**src/rtl/cpu_pkg.sv**
```systemverilog
// Shared CPU definitions: opcode constants, instruction field positions and
// the fetch-stage state encoding. Used by fetch, decode and the register file.
package cpu_pkg;

  typedef enum logic [1:0] {
    ST_BOOT  = 2'd0,
    ST_FETCH = 2'd1,
    ST_IMM   = 2'd2,
    ST_HALT  = 2'd3
  } fetch_state_e;

  // Instruction word 1 field positions
  localparam int unsigned OPC_MSB = 15;
  localparam int unsigned OPC_LSB = 11;
  localparam int unsigned RA1_MSB = 10;
  localparam int unsigned RA1_LSB = 8;
  localparam int unsigned RA2_MSB = 7;
  localparam int unsigned RA2_LSB = 5;

  localparam logic [15:0] RESET_VECTOR_ADDR = '0;

  localparam logic [4:0] OPC_HLT = 5'd1;

  // Opcodes followed by an immediate word
  localparam logic [4:0] OPC_2W_A = 5'd12;
  localparam logic [4:0] OPC_2W_B = 5'd13;
  localparam logic [4:0] OPC_2W_C = 5'd20;
  localparam logic [4:0] OPC_2W_D = 5'd21;

  // Opcodes using a single register operand
  localparam logic [4:0] OPC_1OP_A = 5'd3;
  localparam logic [4:0] OPC_1OP_B = 5'd4;
  localparam logic [4:0] OPC_1OP_C = 5'd5;
  localparam logic [4:0] OPC_1OP_D = 5'd14;
  localparam logic [4:0] OPC_1OP_E = 5'd30;
  localparam logic [4:0] OPC_1OP_F = 5'd31;

  function automatic logic is_two_word_op(input logic [4:0] op);
    return (op == OPC_2W_A) || (op == OPC_2W_B) ||
           (op == OPC_2W_C) || (op == OPC_2W_D);
  endfunction

  function automatic logic is_one_operand_op(input logic [4:0] op);
    return (op == OPC_1OP_A) || (op == OPC_1OP_B) || (op == OPC_1OP_C) ||
           (op == OPC_1OP_D) || (op == OPC_1OP_E) || (op == OPC_1OP_F);
  endfunction

endpackage

```
**src/rtl/fetch_stage_if.sv**
```systemverilog
// Instruction memory bus between the fetch stage (master) and memory (slave).
//   imem_addr : word address, driven by fetch (equals PC)
//   imem_data : instruction word at imem_addr, same-cycle read
interface fetch_stage_if;
  logic [15:0] imem_addr;
  logic [15:0] imem_data;

  modport master (output imem_addr, input imem_data);
  modport slave  (input imem_addr, output imem_data);
endinterface

```
**src/rtl/instr_predecode.sv**
```systemverilog
// Combinational opcode classifier.
//   opcode         : instruction bits [15:11]
//   is_two_word    : instruction carries a second (immediate) word
//   is_halt        : HLT instruction
//   is_one_operand : instruction reads a single register operand
module instr_predecode
  import cpu_pkg::*;
(
  input  logic [4:0] opcode,
  output logic       is_two_word,
  output logic       is_halt,
  output logic       is_one_operand
);

  always_comb begin
    is_two_word    = is_two_word_op(opcode);
    is_halt        = (opcode == OPC_HLT);
    is_one_operand = is_one_operand_op(opcode);
  end

endmodule

```
**src/rtl/fetch_stage.sv**
```systemverilog
// Instruction fetch stage: owns the PC, assembles one- and two-word
// instructions into the IF/ID pipeline register, and handles redirect,
// stall, halt and the reset-vector boot.
//   clk, reset_n       : clock, async active-low reset
//   imem               : instruction memory bus (imem_addr = PC)
//   stall              : hold request from decode
//   branch_taken/target: redirect request, squashes IF/ID
//   if_id_*            : IF/ID register contents
//   opcode, read_addr* : fields of if_id_instr
//   one_operand        : registered single-operand flag for if_id_instr
module fetch_stage
  import cpu_pkg::*;
(
  input  logic           clk,
  input  logic           reset_n,
  fetch_stage_if.master  imem,
  input  logic           stall,
  input  logic           branch_taken,
  input  logic [15:0]    branch_target,
  output logic           if_id_valid,
  output logic [15:0]    if_id_instr,
  output logic [15:0]    if_id_imm,
  output logic [15:0]    if_id_pc,
  output logic [4:0]     opcode,
  output logic [2:0]     read_addr1,
  output logic [2:0]     read_addr2,
  output logic           one_operand
);

  fetch_state_e state_q, state_d;
  logic [15:0]  pc_q, pc_d;
  logic [15:0]  hold_q, hold_d;
  logic         valid_q, valid_d;
  logic [15:0]  instr_q, instr_d;
  logic [15:0]  imm_q, imm_d;
  logic [15:0]  ifpc_q, ifpc_d;
  logic         one_op_q, one_op_d;

  logic [15:0]  pc_inc;
  logic         fw_two_word, fw_halt, fw_one_op;
  logic         hold_two_word, hold_halt, hold_one_op;

  // Classify the word on the memory bus (FETCH) and the held word 1 (IMM)
  instr_predecode u_pd_fetch (
    .opcode         (imem.imem_data[OPC_MSB:OPC_LSB]),
    .is_two_word    (fw_two_word),
    .is_halt        (fw_halt),
    .is_one_operand (fw_one_op)
  );

  instr_predecode u_pd_hold (
    .opcode         (hold_q[OPC_MSB:OPC_LSB]),
    .is_two_word    (hold_two_word),
    .is_halt        (hold_halt),
    .is_one_operand (hold_one_op)
  );

  assign pc_inc = pc_q + 16'd1;

  always_comb begin
    state_d  = state_q;
    pc_d     = pc_q;
    hold_d   = hold_q;
    valid_d  = valid_q;
    instr_d  = instr_q;
    imm_d    = imm_q;
    ifpc_d   = ifpc_q;
    one_op_d = one_op_q;

    if (state_q == ST_BOOT) begin
      // Memory is addressed at the reset vector; its word is the start PC.
      // Redirect and stall are both ignored here.
      pc_d     = imem.imem_data;
      valid_d  = 1'b0;
      instr_d  = '0;
      imm_d    = '0;
      one_op_d = 1'b0;
      state_d  = ST_FETCH;
    end else if (branch_taken) begin
      pc_d     = branch_target;
      hold_d   = '0;
      valid_d  = 1'b0;
      instr_d  = '0;
      imm_d    = '0;
      one_op_d = 1'b0;
      state_d  = ST_FETCH;
    end else begin
      case (state_q)
        ST_FETCH: begin
          if (!stall) begin
            if (fw_halt) begin
              valid_d  = 1'b1;
              instr_d  = imem.imem_data;
              imm_d    = '0;
              ifpc_d   = pc_inc;
              one_op_d = fw_one_op;
              state_d  = ST_HALT;
            end else if (fw_two_word) begin
              hold_d   = imem.imem_data;
              pc_d     = pc_inc;
              valid_d  = 1'b0;
              instr_d  = '0;
              imm_d    = '0;
              one_op_d = 1'b0;
              state_d  = ST_IMM;
            end else begin
              valid_d  = 1'b1;
              instr_d  = imem.imem_data;
              imm_d    = '0;
              ifpc_d   = pc_inc;
              one_op_d = fw_one_op;
              pc_d     = pc_inc;
            end
          end
        end
        ST_IMM: begin
          if (!stall) begin
            valid_d  = 1'b1;
            instr_d  = hold_q;
            imm_d    = imem.imem_data;
            ifpc_d   = pc_inc;
            one_op_d = hold_one_op;
            pc_d     = pc_inc;
            state_d  = ST_FETCH;
          end
        end
        ST_HALT: begin
          valid_d  = 1'b0;
          instr_d  = '0;
          imm_d    = '0;
          one_op_d = 1'b0;
        end
        default: state_d = ST_BOOT;
      endcase
    end
  end

  always_ff @(posedge clk or negedge reset_n) begin
    if (!reset_n) begin
      state_q  <= ST_BOOT;
      pc_q     <= RESET_VECTOR_ADDR;
      hold_q   <= '0;
      valid_q  <= 1'b0;
      instr_q  <= '0;
      imm_q    <= '0;
      ifpc_q   <= '0;
      one_op_q <= 1'b0;
    end else begin
      state_q  <= state_d;
      pc_q     <= pc_d;
      hold_q   <= hold_d;
      valid_q  <= valid_d;
      instr_q  <= instr_d;
      imm_q    <= imm_d;
      ifpc_q   <= ifpc_d;
      one_op_q <= one_op_d;
    end
  end

  assign imem.imem_addr = pc_q;
  assign if_id_valid    = valid_q;
  assign if_id_instr    = instr_q;
  assign if_id_imm      = imm_q;
  assign if_id_pc       = ifpc_q;
  assign one_operand    = one_op_q;
  assign opcode         = instr_q[OPC_MSB:OPC_LSB];
  assign read_addr1     = instr_q[RA1_MSB:RA1_LSB];
  assign read_addr2     = instr_q[RA2_MSB:RA2_LSB];

endmodule

```
**src/flat_wrapper.sv**
```systemverilog
// flat-port wrapper written by rule: the top's interface ports become plain ports
module fetch_stage_flat import cpu_pkg::*;
  (clk, reset_n, stall, branch_taken, branch_target, if_id_valid, if_id_instr, if_id_imm, if_id_pc, opcode, read_addr1, read_addr2, one_operand, imem_imem_addr, imem_imem_data);
  fetch_stage_if imem_i ();
  input  logic clk;
  input  logic reset_n;
  input  logic stall;
  input  logic branch_taken;
  input  logic [15:0] branch_target;
  output logic if_id_valid;
  output logic [15:0] if_id_instr;
  output logic [15:0] if_id_imm;
  output logic [15:0] if_id_pc;
  output logic [4:0] opcode;
  output logic [2:0] read_addr1;
  output logic [2:0] read_addr2;
  output logic one_operand;
  output wire logic [$bits(imem_i.imem_addr)-1:0] imem_imem_addr;
  input wire logic [$bits(imem_i.imem_data)-1:0] imem_imem_data;
  assign imem_imem_addr = imem_i.imem_addr;
  assign imem_i.imem_data = imem_imem_data;
  fetch_stage u_core (.clk(clk), .reset_n(reset_n), .imem(imem_i), .stall(stall), .branch_taken(branch_taken), .branch_target(branch_target), .if_id_valid(if_id_valid), .if_id_instr(if_id_instr), .if_id_imm(if_id_imm), .if_id_pc(if_id_pc), .opcode(opcode), .read_addr1(read_addr1), .read_addr2(read_addr2), .one_operand(one_operand));
endmodule
```
**config.mk**
```make
export PLATFORM = asap7
export DESIGN_NAME = fetch_stage_flat
export DESIGN_NICKNAME = d
export VERILOG_FILES = /design/src/rtl/cpu_pkg.sv /design/src/rtl/fetch_stage_if.sv /design/src/rtl/instr_predecode.sv /design/src/rtl/fetch_stage.sv /design/src/flat_wrapper.sv
export SDC_FILE = /design/constraint.sdc
export NUM_CORES = 1
export LEC_CHECK = 0
export BUFFER_PORTS_ARGS = -buffer_cell BUFx2_ASAP7_75t_R
export CAP_MARGIN = 10
export CELL_PAD_IN_SITES_DETAIL_PLACEMENT = 0
export CELL_PAD_IN_SITES_GLOBAL_PLACEMENT = 2
export CORE_MARGIN = 1
export CORE_UTILIZATION = 40
export CORNER = BC
export CTS_BUF_LIST = BUFx2_ASAP7_75t_R BUFx4_ASAP7_75t_R BUFx8_ASAP7_75t_R
export DETAILED_ROUTE_END_ITERATION = 12
export MAX_ROUTING_LAYER = M5
export PLACE_DENSITY = 0.89
export SLEW_MARGIN = 20
export SYNTH_ARGS = -nofsm -noshare
export SYNTH_HDL_FRONTEND = slang
export SYNTH_HIERARCHICAL = 1
export SYNTH_MINIMUM_KEEP_SIZE = 0
export SYNTH_SLANG_ARGS = --single-unit
```
**constraint.sdc**
```tcl
# times in ps, capacitances in fF
create_clock -name clk -period 545 [get_ports clk]
set_input_delay 27.25 -clock clk [delete_from_list [all_inputs] [get_ports clk]]
set_output_delay 27.25 -clock clk [all_outputs]
set_load 5 [all_outputs]
```
### After elaboration in Yosys (flattened, before gate mapping)

Cells that the tools add are included.

| storage, ports and cells | value |
|---|---|
| bits in registers | 84 |
| bits of input ports | 36 |
| output and inout bits | 77 |
| word-level logic and storage cells | 113 |

| cells by class | value |
|---|---|
| $add $sub $neg | 1 |
| eq/ne operators | 30 |
| muxes and demuxes | 48 |
| bitwise logic cells | 2 |
| reductions and logical operators | 24 |

Operators by type and width:

| kind | count |
|---|---|
| two-way mux 16 bit | 23 |
| case mux 16 bit (3 select lines) | 2 |
| case mux 16 bit (2 select lines) | 2 |
| equality test 5 bit (second input constant) | 6 |
| equality test 5 x 3 -> 1 bit (second input constant) | 4 |
| equality test 5 x 4 -> 1 bit (second input constant) | 4 |
| adder 16 x 1 -> 16 bit (second input constant) | 1 |
| logical OR 1 bit | 13 |
| two-way mux 1 bit | 12 |
| two-way mux 2 bit | 6 |
| equality test 5 x 2 -> 1 bit (second input constant) | 2 |
| inequality test 4 x 3 -> 1 bit (second input constant) | 2 |
| AND reduction 4 bit | 2 |
| inequality test 2 bit (second input constant) | 3 |
| case mux 1 bit (3 select lines) | 2 |
| case mux 2 bit (3 select lines) | 1 |
| AND reduction 6 bit | 1 |
| nonzero test 2 bit | 3 |
| equality test 5 x 1 -> 1 bit (second input constant) | 1 |
| inequality test 5 x 2 -> 1 bit (second input constant) | 1 |
| AND reduction 5 bit | 1 |
| nonzero test 5 bit | 1 |
| equality test 2 bit (second input constant) | 2 |
| inequality test 4 bit (second input constant) | 1 |
| 8 further kinds | 9 |

### Longest topological paths before layout

Gate-level depths: netlist (run 1).

| logic depth | value |
|---|---|
| depth in word-level cells | 12 |
| gate-level depth with buffers | 9 |
| gate-level depth less buffers | 8 |

### Hierarchy

Netlist (run 1), hierarchy kept.

By module, submodules not included:

| module | times used | cells each | area an instance (um^2) | sequential area each (um^2) |
|---|---|---|---|---|
| fetch_stage | 1 | 472 | 67.068 | 31.843 |
| instr_predecode | 2 | 12 | 1.021 | 0.000 |

### Worst setup path before layout (run 1)

No wires, ideal clock.

| path | value |
|---|---|
| path kind | input -> register |
| start | in imem_imem_data[11] |
| end | reg u_core.pc_q[11] (netlist: u_core/imem.imem_addr[11]) |
| library setup time | 15.0 ps |
| arrival | 193.9 ps |
| data required time | 530.0 ps |
| setup slack | 336.0 ps |
| stages on the path | 9 |
| buffers on the path | 1 |
| cells stage by stage | INVx1 -> OR4x1 -> NOR2x1 -> NOR2x1 -> OA21x2 -> OR2x2 -> BUFx2 -> OA211x2 -> AOI21x1 |

| on the way | value |
|---|---|
| word-level cells in the longest chain between the ends | 3 |
| elaborated cells between the ends (all ways) | 4 |
| classes of those cells | eq/ne: 2; mux: 1; reduce/logical: 1 |

RTL lines:

| what | line | RTL |
|---|---|---|
| start: declaration | flat_wrapper.sv:19 | `input wire logic [$bits(imem_i.imem_data)-1:0] imem_imem_data;` |
| equality test 5 x 1 -> 1 bit | instr_predecode.sv:17 | `is_halt = (opcode == OPC_HLT);` |
| net u_core.fw_halt | fetch_stage.sv:40 | `logic fw_two_word, fw_halt, fw_one_op;` |
| inequality test 4 bit (no source line) | - |  |
| AND reduction 4 bit (no source line) | - |  |
| end signal: assignment | fetch_stage.sv:150 | `pc_q <= pc_d;` |
| end: declaration | fetch_stage.sv:31 | `logic [15:0] pc_q, pc_d;` |

The timed path passes the listed nets, and every way through them passes these cells.
A chain may end at the register's enable or synchronous reset.

### Worst setup path after layout (run 1)

| path | value |
|---|---|
| start | reg u_core.state_q[1] |
| end | reg u_core.instr_q[14] (netlist: u_core/if_id_instr[14]) |

| on the way | value |
|---|---|
| word-level cells in the longest chain between the ends | 4 |
| elaborated cells between the ends (all ways) | 11 |
| classes of those cells | eq/ne: 5; mux: 3; reduce/logical: 3 |

RTL lines:

| what | line | RTL |
|---|---|---|
| start: declaration | fetch_stage.sv:30 | `fetch_state_e state_q, state_d;` |
| start signal: assignment | fetch_stage.sv:149 | `state_q <= state_d;` |
| equality test 2 bit or equality test 2 x 1 -> 1 bit (tied branches) | fetch_stage.sv:88 | `case (state_q)` |
| case mux 16 bit (3 select lines) | fetch_stage.sv:88 |  |
| two-way mux 16 bit | fetch_stage.sv:79 | `end else if (branch_taken) begin` |
| two-way mux 16 bit | fetch_stage.sv:70 | `if (state_q == ST_BOOT) begin` |
| end signal: assignment | fetch_stage.sv:153 | `instr_q <= instr_d;` |
| end: declaration | fetch_stage.sv:34 | `logic [15:0] instr_q, instr_d;` |

Parallel ways exist; a longest one is shown, timed or not.

==> impl_metrics.yaml, run 1 <==
placement:
  routabilityCongestion: 0.598
  dp_hpwl_um: 1200
  numPortBuffers: 112
  place_ws_ps: 192
sta:
  finalCriticalPeriod_ps: 368
  setup_viol: 0
  fin_worst_skew_ps: 3.27
  worst_pin_slew_ps: 235
  timing.final.crit_share_pct: 67.5
  hold_viol: 0
  slew_headroom_pct: 26.7
  clock.fmax_mhz: 2720
  maxSlewViolCount: 0
  rsz0062_at_grt: "no"
  setup-tns-final_ps: 0
  layout_setup_ws_ps: 177
layout:
  most-common-layout-cells: "BUFx2 (130), INVx1 (100), DFFASRHQNx1 (84), TIEHIx1 (84), AO21x1 (32)"
  area_delta_synth_final_pct: 20.6
  nets: 712
  mostFrequentLayoutCell: "BUFx2"
  drive_gt1_share_pct: 31.0
  diodes: 0
floorplanning:
  start_util_pct: 40.6
  die_area_sq_um: 228
  die_y_um: 15.1
  io_pins: 113
  rows: 48
  dieWidth_um: 15.1
  core_sq_um: 169
yosys:
  yosysWarnings: 35
  synth.avg_cell_area_sq_um: 0.140
  synthCells: 492
  synthesis.area_sq_um: 68.7
clocking:
  numCtsBuffers: 9
  clockBufferDepth: 2
  cts.repair.resized: 0
  clkLatencyLatePin_ps: 48
  clkTransAtPathRegs_ps: 19
  cts_tree: "built"
  cts_sinks: 84
  htree_num_levels: 3
  root_buffer: "BUFx4"
pwr:
  cellLeakagePower_nw: 36.8
  ir_drop_mv: 1.73
  power.density_mw_per_mm2: 7380
hold_path:
  hold_class: "in2reg"
  whs_endpoint: "u_core/state_q[0]$_DFFE_PN0P_"
  min-delay-start: "stall"
  hold-path-cell-count: 3
global_routing:
  grt_pass1_vias: 5003
  grt_max_degree: 45
  grt.overflow.total: 0
  grt_pass1_wl_um: 2560
  grtUsageTotal_pct: 11.5
detailed_routing:
  vias: 5281
  detail-route-antenna-nets: 0
  drcViolationCount: 0
  wl_m4_um: 134
  wl_m3_um: 795
  wl_m2_um: 655
  wl_um: 1640
  drt_iter0_drc: 108
  wl_per_cell_um: 2.12
  vias_per_cell: 6.81
  top_layer: "M5"
  dr.pass1.iters: 4
setup_path:
  cp.required_ps: 577
  r2r_slack_ps: 177
  reg2reg_depth: 5
  critPathKind: "reg2reg"
  worstPathArrival_ps: 400
  start_kind: "flop"
  end_kind: "flop"
  crit_fanout: 19
  r2r_end: "u_core/if_id_instr[14]$_DFFE_PN0P_"
  r2r-start: "u_core/state_q[1]$_DFFE_PN0P_"
job:
  drv_cap: 0
status:
  outcome: "completed"
[worst max-delay path: stages, from the launching register on]
cell	delay, ps
DFFASRHQNx1	79
INVx1	22
NAND2x1	19
AO21x1	82
NAND2x1	91
OAI22x1	31
[flip-flops by register name, indices dropped and copies added, names as in the netlist]
name                   cells
u_core/hold_q             16
u_core/if_id_imm          16
u_core/if_id_instr        16
u_core/if_id_pc           16
u_core/imem.imem_addr     16
u_core/state_q             2
u_core/if_id_valid         1
u_core/one_operand         1
[worst max-delay path by stage]
stage / start / end / cells after the start
after floorplan: imem_imem_data[11] / u_core/imem.imem_addr[11]$_DFFE_PN0P_ / 9
after global placement: u_core/state_q[1]$_DFFE_PN0P_ / u_core/if_id_pc[10]$_DFFE_PN0P_ / 5
after detailed placement: u_core/state_q[1]$_DFFE_PN0P_ / u_core/if_id_pc[10]$_DFFE_PN0P_ / 5
after CTS: u_core/state_q[1]$_DFFE_PN0P_ / u_core/if_id_pc[9]$_DFFE_PN0P_ / 4
after global routing: u_core/state_q[1]$_DFFE_PN0P_ / u_core/if_id_instr[14]$_DFFE_PN0P_ / 5
final: u_core/state_q[1]$_DFFE_PN0P_ / u_core/if_id_instr[14]$_DFFE_PN0P_ / 5
[through the flow]
stage               power, mW  cells  util (%)  hold WS (ps)  area [sq um]
floorplan               0.428    575         -          10.3          72.4
global placement        0.483    745      47.5          38.2          80.4
detailed placement      0.485    745      47.5          38.4          80.4
CTS                     0.614    774      48.9         0.278          82.8
global route            0.632    776      49.0          1.37          82.9
finish                  0.612    776      49.0          3.08          82.9
[per-layer routing]
metal	vias up	global-route usage [%]
M6	0	-
M5	0	2.83
M7	-	-
M4	72	2.32
M3	308	17.0
M1	1943	-
M2	2958	21.3
[power by group]
part / leakage, nW / switching (mW) / internal [mW]
logic: 26.5 / 0.143 / 0.0988
registers: 9.30 / 0.0262 / 0.213
clock network: 1.00 / 0.0819 / 0.0484
total: 36.8 / 0.251 / 0.361
[timing repair]
item,in CTS,in global routing
hold buffers,14,2
setup buffers,0,0
hold endpoints to repair,27,3
[final cells by class]
| class | instances | area, sq um |
|---|---|---|
| Multi-Input combinational cell | 267 | 29.3 |
| Fill cell | 961 | 86.4 |
| Clock buffer | 11 | 1.06 |
| Timing Repair Buffer | 130 | 9.51 |
| Tie cell | 84 | 3.67 |
| Clock inverter | 4 | 0.321 |
| Sequential cell | 84 | 31.8 |
| Inverter | 100 | 4.37 |
| Tap cell | 96 | 2.80 |
Note: power is estimated with default switching activity, not from simulation.
==> run 2: changes to the inputs <==
Settings changed: CORE_UTILIZATION 40 to 37, PLACE_DENSITY 0.89 to 0.83.
Clock period 545 ps to 382 ps, I/O delays scaled along.
==> run 2 against run 1 <==
  * Count of clock-buffer cells in the layout fell by 2
  * Via count rose by 4.4%
  * Highest routed layer unchanged
  * Combinational power rose by 45%
  * Final cell count rose by 4.3%
==> impl_metrics.yaml, run 2 (same netlist as run 1, synthesis figures left out) <==
setup_path:
  critPathKind: "reg2reg"
  worstPathArrival_ps: 316
  crit_fanout: 19
  end_kind: "flop"
  start_kind: "flop"
  cp.required_ps: 415
sta:
  clock.fmax_mhz: 3540
  slew_headroom_pct: 45.0
  hold_ws_ps: 2.22
  setup-tns-final_ps: 0
  timing.final.crit_share_pct: 74.0
  rsz0062_at_grt: "no"
  worst_pin_slew_ps: 176
  maxSlewViolCount: 0
  finalCriticalPeriod_ps: 283
  fin_worst_skew_ps: 3.07
  setup_viol: 0
  layout_setup_ws_ps: 99.4
  hold_viol: 0
layout:
  final_util_pct: 46.6
  drive_gt1_share_pct: 33.9
  finalInstanceArea_sq_um: 85.2
  nets: 740
  instances_no_fill: 809
  most-common-layout-cells: "BUFx2 (152), INVx1 (100), DFFASRHQNx1 (84), TIEHIx1 (84), AO21x1 (32)"
  mostFrequentLayoutCell: "BUFx2"
  area_delta_synth_final_pct: 24.0
  diodes: 0
global_routing:
  grt.overflow.total: 0
  grt_max_degree: 52
  grtUsageTotal_pct: 11.3
  grt_pass1_wl_um: 2700
  grt_pass1_vias: 5170
detailed_routing:
  drcViolationCount: 0
  top_layer: "M5"
  drt_iter0_drc: 117
  wl_um: 1750
  wl_m4_um: 144
  wl_per_cell_um: 2.16
  detail-route-antenna-nets: 0
  wl_m2_um: 674
  dr.pass1.iters: 4
  vias_per_cell: 6.81
  vias: 5512
  wl_m3_um: 857
pwr:
  p_sw_mw: 0.367
  cellLeakagePower_nw: 38.4
  intPower_mw: 0.514
  pwr-share-seq_pct: 38.8
  comb_power_share_pct: 39.8
  power.density_mw_per_mm2: 10300
  ir_drop_mv: 2.11
  pwr-share-clk_pct: 21.4
  power.total_mw: 0.882
  switching_share_pct: 41.7
clocking:
  cts_hold_buffers: 38
  htree_num_levels: 3
  clkLatencyLatePin_ps: 48
  root_buffer: "BUFx4"
  cts.repair.resized: 0
  clkTransAtPathRegs_ps: 20
  cts_tree: "built"
  clockBufferDepth: 2
  cts_sinks: 84
  numCtsBuffers: 9
  post-cts-setup-buffers: 0
floorplanning:
  dieWidth_um: 15.6
  rows: 50
  core_sq_um: 183
  die_area_sq_um: 244
  start_util_pct: 37.6
  io_pins: 113
  die_y_um: 15.6
placement:
  place_ws_ps: 103
  dp.cells: 753
  numPortBuffers: 112
  routabilityCongestion: 0.589
  dp_hpwl_um: 1230
  postPlaceCellArea_sq_um: 80.9
status:
  outcome: "completed"
hold_path:
  hold_class: "in2reg"
job:
  drv_cap: 0
==> run 2: cell types whose count changed in the layout (fill, tap and decap cells not counted), sizes merged <==
cell	before	now
INV	104	107
BUF	141	167
==> run 2: final timing paths <==
kind,startpoint,to,slack (ps),cells after the start
setup / recovery,u_core/state_q[1]$_DFFE_PN0P_,u_core/if_id_instr[14]$_DFFE_PN0P_,99,6
setup reg to reg,u_core/state_q[1]$_DFFE_PN0P_,u_core/if_id_instr[14]$_DFFE_PN0P_,99,6
hold reg to reg,u_core/if_id_instr[6]$_DFFE_PN0P_,u_core/if_id_instr[6]$_DFFE_PN0P_,39,1
max in group asynchronous,reset_n,u_core/hold_q[4]$_DFFE_PN0P_,292,2
min in group asynchronous,reset_n,u_core/if_id_pc[3]$_DFFE_PN0P_,5,1
hold / removal,imem_imem_data[1],u_core/if_id_instr[1]$_DFFE_PN0P_,2,4
==> run 2: cell type report <==
| type | instances | area [sq um] |
|---|---|---|
| tie | 84 | 3.67 |
| inverter | 100 | 4.37 |
| clock buffer | 9 | 0.919 |
| clock inverter | 7 | 0.510 |
| sequential | 84 | 31.8 |
| multi-input combinational | 267 | 29.3 |
| fill | 1040 | 97.7 |
| tap | 100 | 2.92 |
| timing repair buffer | 158 | 11.7 |
==> run 2: power groups by stage <==
| stage | Combinational (mW) | Sequential (mW) | Clock (mW) |
|---|---|---|---|
| detailed placement | 0.343 | 0.350 | 0 |
| global route | 0.366 | 0.345 | 0.201 |
| CTS | 0.352 | 0.342 | 0.190 |
| floorplan | 0.270 | 0.341 | 0 |
| finish | 0.351 | 0.342 | 0.189 |
| global placement | 0.342 | 0.349 | 0 |
==> run 2: metal layers <==
| metal | up-vias | GRT usage (%) |
|---|---|---|
| M4 | 70 | 1.90 |
| M1 | 2000 | - |
| M3 | 336 | 17.4 |
| M5 | 0 | 3.21 |
| M2 | 3106 | 20.1 |
| M6 | 0 | - |
| M7 | - | - |
==> run 2: worst max-delay path, stage by stage (launching register included) <==
cell,delay (ps)
DFFASRHQNx1,78
INVx1,22
NAND2x1,19
AO21x1,16
BUFx3,32
NAND2x1,66
OAI22x1,27
==> run 3: changes to the inputs <==
Clock period 382 ps to 265 ps, I/O delays scaled along.
==> run 3 against run 2 <==
  * Global-route usage grew 0.13 points
  * Routed wire length increased by 0.23%
  * Die area is the same
  * Total power rose by 46%
  * Critical path type unchanged
  * Largest cell class unchanged
==> impl_metrics.yaml, run 3 (same netlist as run 1, synthesis figures left out) <==
status:
  outcome: "completed"
sta:
  setup_viol: 0
  fin_worst_skew_ps: 3.74
  worst_pin_slew_ps: 151
  rsz0062_at_grt: "no"
  finalCriticalPeriod_ps: 235
  clock.fmax_mhz: 4250
  hold_viol: 0
  slew_headroom_pct: 52.9
  timing.final.crit_share_pct: 88.8
  setup-tns-final_ps: 0
  maxSlewViolCount: 0
detailed_routing:
  detail-route-antenna-nets: 0
  drt_iter0_drc: 106
  vias: 5575
  dr.pass1.iters: 4
  wl_um: 1750
  drcViolationCount: 0
  vias_per_cell: 6.67
  wl_per_cell_um: 2.09
floorplanning:
  start_util_pct: 37.6
  dieWidth_um: 15.6
  die_y_um: 15.6
  io_pins: 113
  die_area_sq_um: 244
  rows: 50
  core_sq_um: 183
pwr:
  cellLeakagePower_nw: 40.0
  power.density_mw_per_mm2: 14800
  ir_drop_mv: 3.56
  power.total_mw: 1.29
layout:
  finalInstanceArea_sq_um: 87.4
  area_delta_synth_final_pct: 27.1
  fillCellCount: 999
  nets: 767
  drive_gt1_share_pct: 36.3
  layout.area.seq_sq_um: 31.8
  instances_no_fill: 836
  most-common-layout-cells: "BUFx2 (175), INVx1 (100), DFFASRHQNx1 (84), TIEHIx1 (84), AO21x1 (32)"
  mostFrequentLayoutCell: "BUFx2"
  multi_input_area_sq_um: 29.3
  final_util_pct: 47.8
  diodes: 0
clocking:
  numCtsBuffers: 9
  clockBufferDepth: 2
  root_buffer: "BUFx4"
  post-cts-setup-buffers: 0
  cts_hold_buffers: 57
  clkLatencyLatePin_ps: 50
  cts.repair.resized: 0
  htree_num_levels: 3
  cts_sinks: 84
  clkTransAtPathRegs_ps: 21
  cts_tree: "built"
global_routing:
  grt_pass1_vias: 5258
  grt_pass1_wl_um: 2720
  grt_max_degree: 85
  grtUsageTotal_pct: 11.5
  grt.overflow.total: 0
job:
  drv_cap: 0
setup_path:
  r2r_slack_ps: 30
  crit_path_end: "u_core/if_id_instr[14]$_DFFE_PN0P_"
  worstPathArrival_ps: 269
  cp_common_cell: "NAND2x1"
  reg2reg_depth: 4
  max_stage_delay_ps: 74
  cp.required_ps: 299
  path_buf_inv: 0
  crit_fanout: 17
  cp_slowest_cell: "DFFASRHQNx1"
  start_kind: "flop"
  cp_cell_sequence: "NAND2x1 > AND2x2 > NAND2x1 > OAI22x1"
  worstSetupStartpoint: "u_core/state_q[1]$_DFFE_PN0P_"
  end_kind: "flop"
  critPathKind: "reg2reg"
  worst_path_dominant_cell_family: "simple AND/OR/NAND/NOR gates"
  r2r-start: "u_core/state_q[1]$_DFFE_PN0P_"
  cp_num_cells: 4
  r2r_end: "u_core/if_id_instr[14]$_DFFE_PN0P_"
placement:
  numPortBuffers: 112
  dp.cells: 758
  postPlaceCellArea_sq_um: 81.4
  routabilityCongestion: 0.598
  dp_hpwl_um: 1210
hold_path:
  hold_class: "in2reg"
  hold-path-cell-count: 4
-- run 3: cell count changes in the layout (fill, tap and decap cells not counted), sizes merged --
cell  delta
INV      -1
BUF     +28
-- run 3: final cells by class --
type	instances	area share [%]
Sequential cell	84	36.4
Multi-Input combinational cell	267	33.6
Timing Repair Buffer	185	15.8
Inverter	100	5.01
Tie cell	84	4.20
Tap cell	100	3.34
Clock buffer	10	1.13
Clock inverter	6	0.551
-- run 3: power breakdown --
group          leakage, nW  switching (mW)  internal (mW)
clock                 1.07           0.180         0.0994
combinational         29.6           0.303          0.217
sequential            9.30          0.0503          0.438
total                 40.0           0.534          0.755
-- run 3: worst min path at each step --
stage	start	to
floorplan	reset_n	u_core/hold_q[0]$_DFFE_PN0P_
global placement	branch_target[14]	u_core/imem.imem_addr[14]$_DFFE_PN0P_
detailed placement	branch_target[14]	u_core/imem.imem_addr[14]$_DFFE_PN0P_
CTS	imem_imem_data[8]	u_core/hold_q[8]$_DFFE_PN0P_
global route	imem_imem_data[6]	u_core/hold_q[6]$_DFFE_PN0P_
finish	stall	u_core/state_q[1]$_DFFE_PN0P_
-- run 3: metal layers --
metal / vias up / track usage (%) / wire (um)
M6: 0 / - / 0
M2: 3130 / 20.0 / 684
M5: 0 / 3.01 / 69
M7: - / - / 0
M3: 320 / 17.7 / 850
M4: 71 / 2.40 / 145
M1: 2054 / - / -
-- run 3: stage by stage --
stage / hold slack (ps) / worst slack, ps
global route: 0.0930 / 21.3
finish: 1.66 / 29.6
floorplan: -3.65 / 60.8
CTS: 0.0188 / 32.5
global placement: 33.3 / 40.0
detailed placement: 33.3 / 36.8
-- run 3: worst reg2reg max path, delay by kind of cell, from the launching register on --
kind,cells,stage delay [ps]
AND/OR/NAND/NOR,3,114
flip-flops,1,74
AO/OA/AOI/OAI,1,32
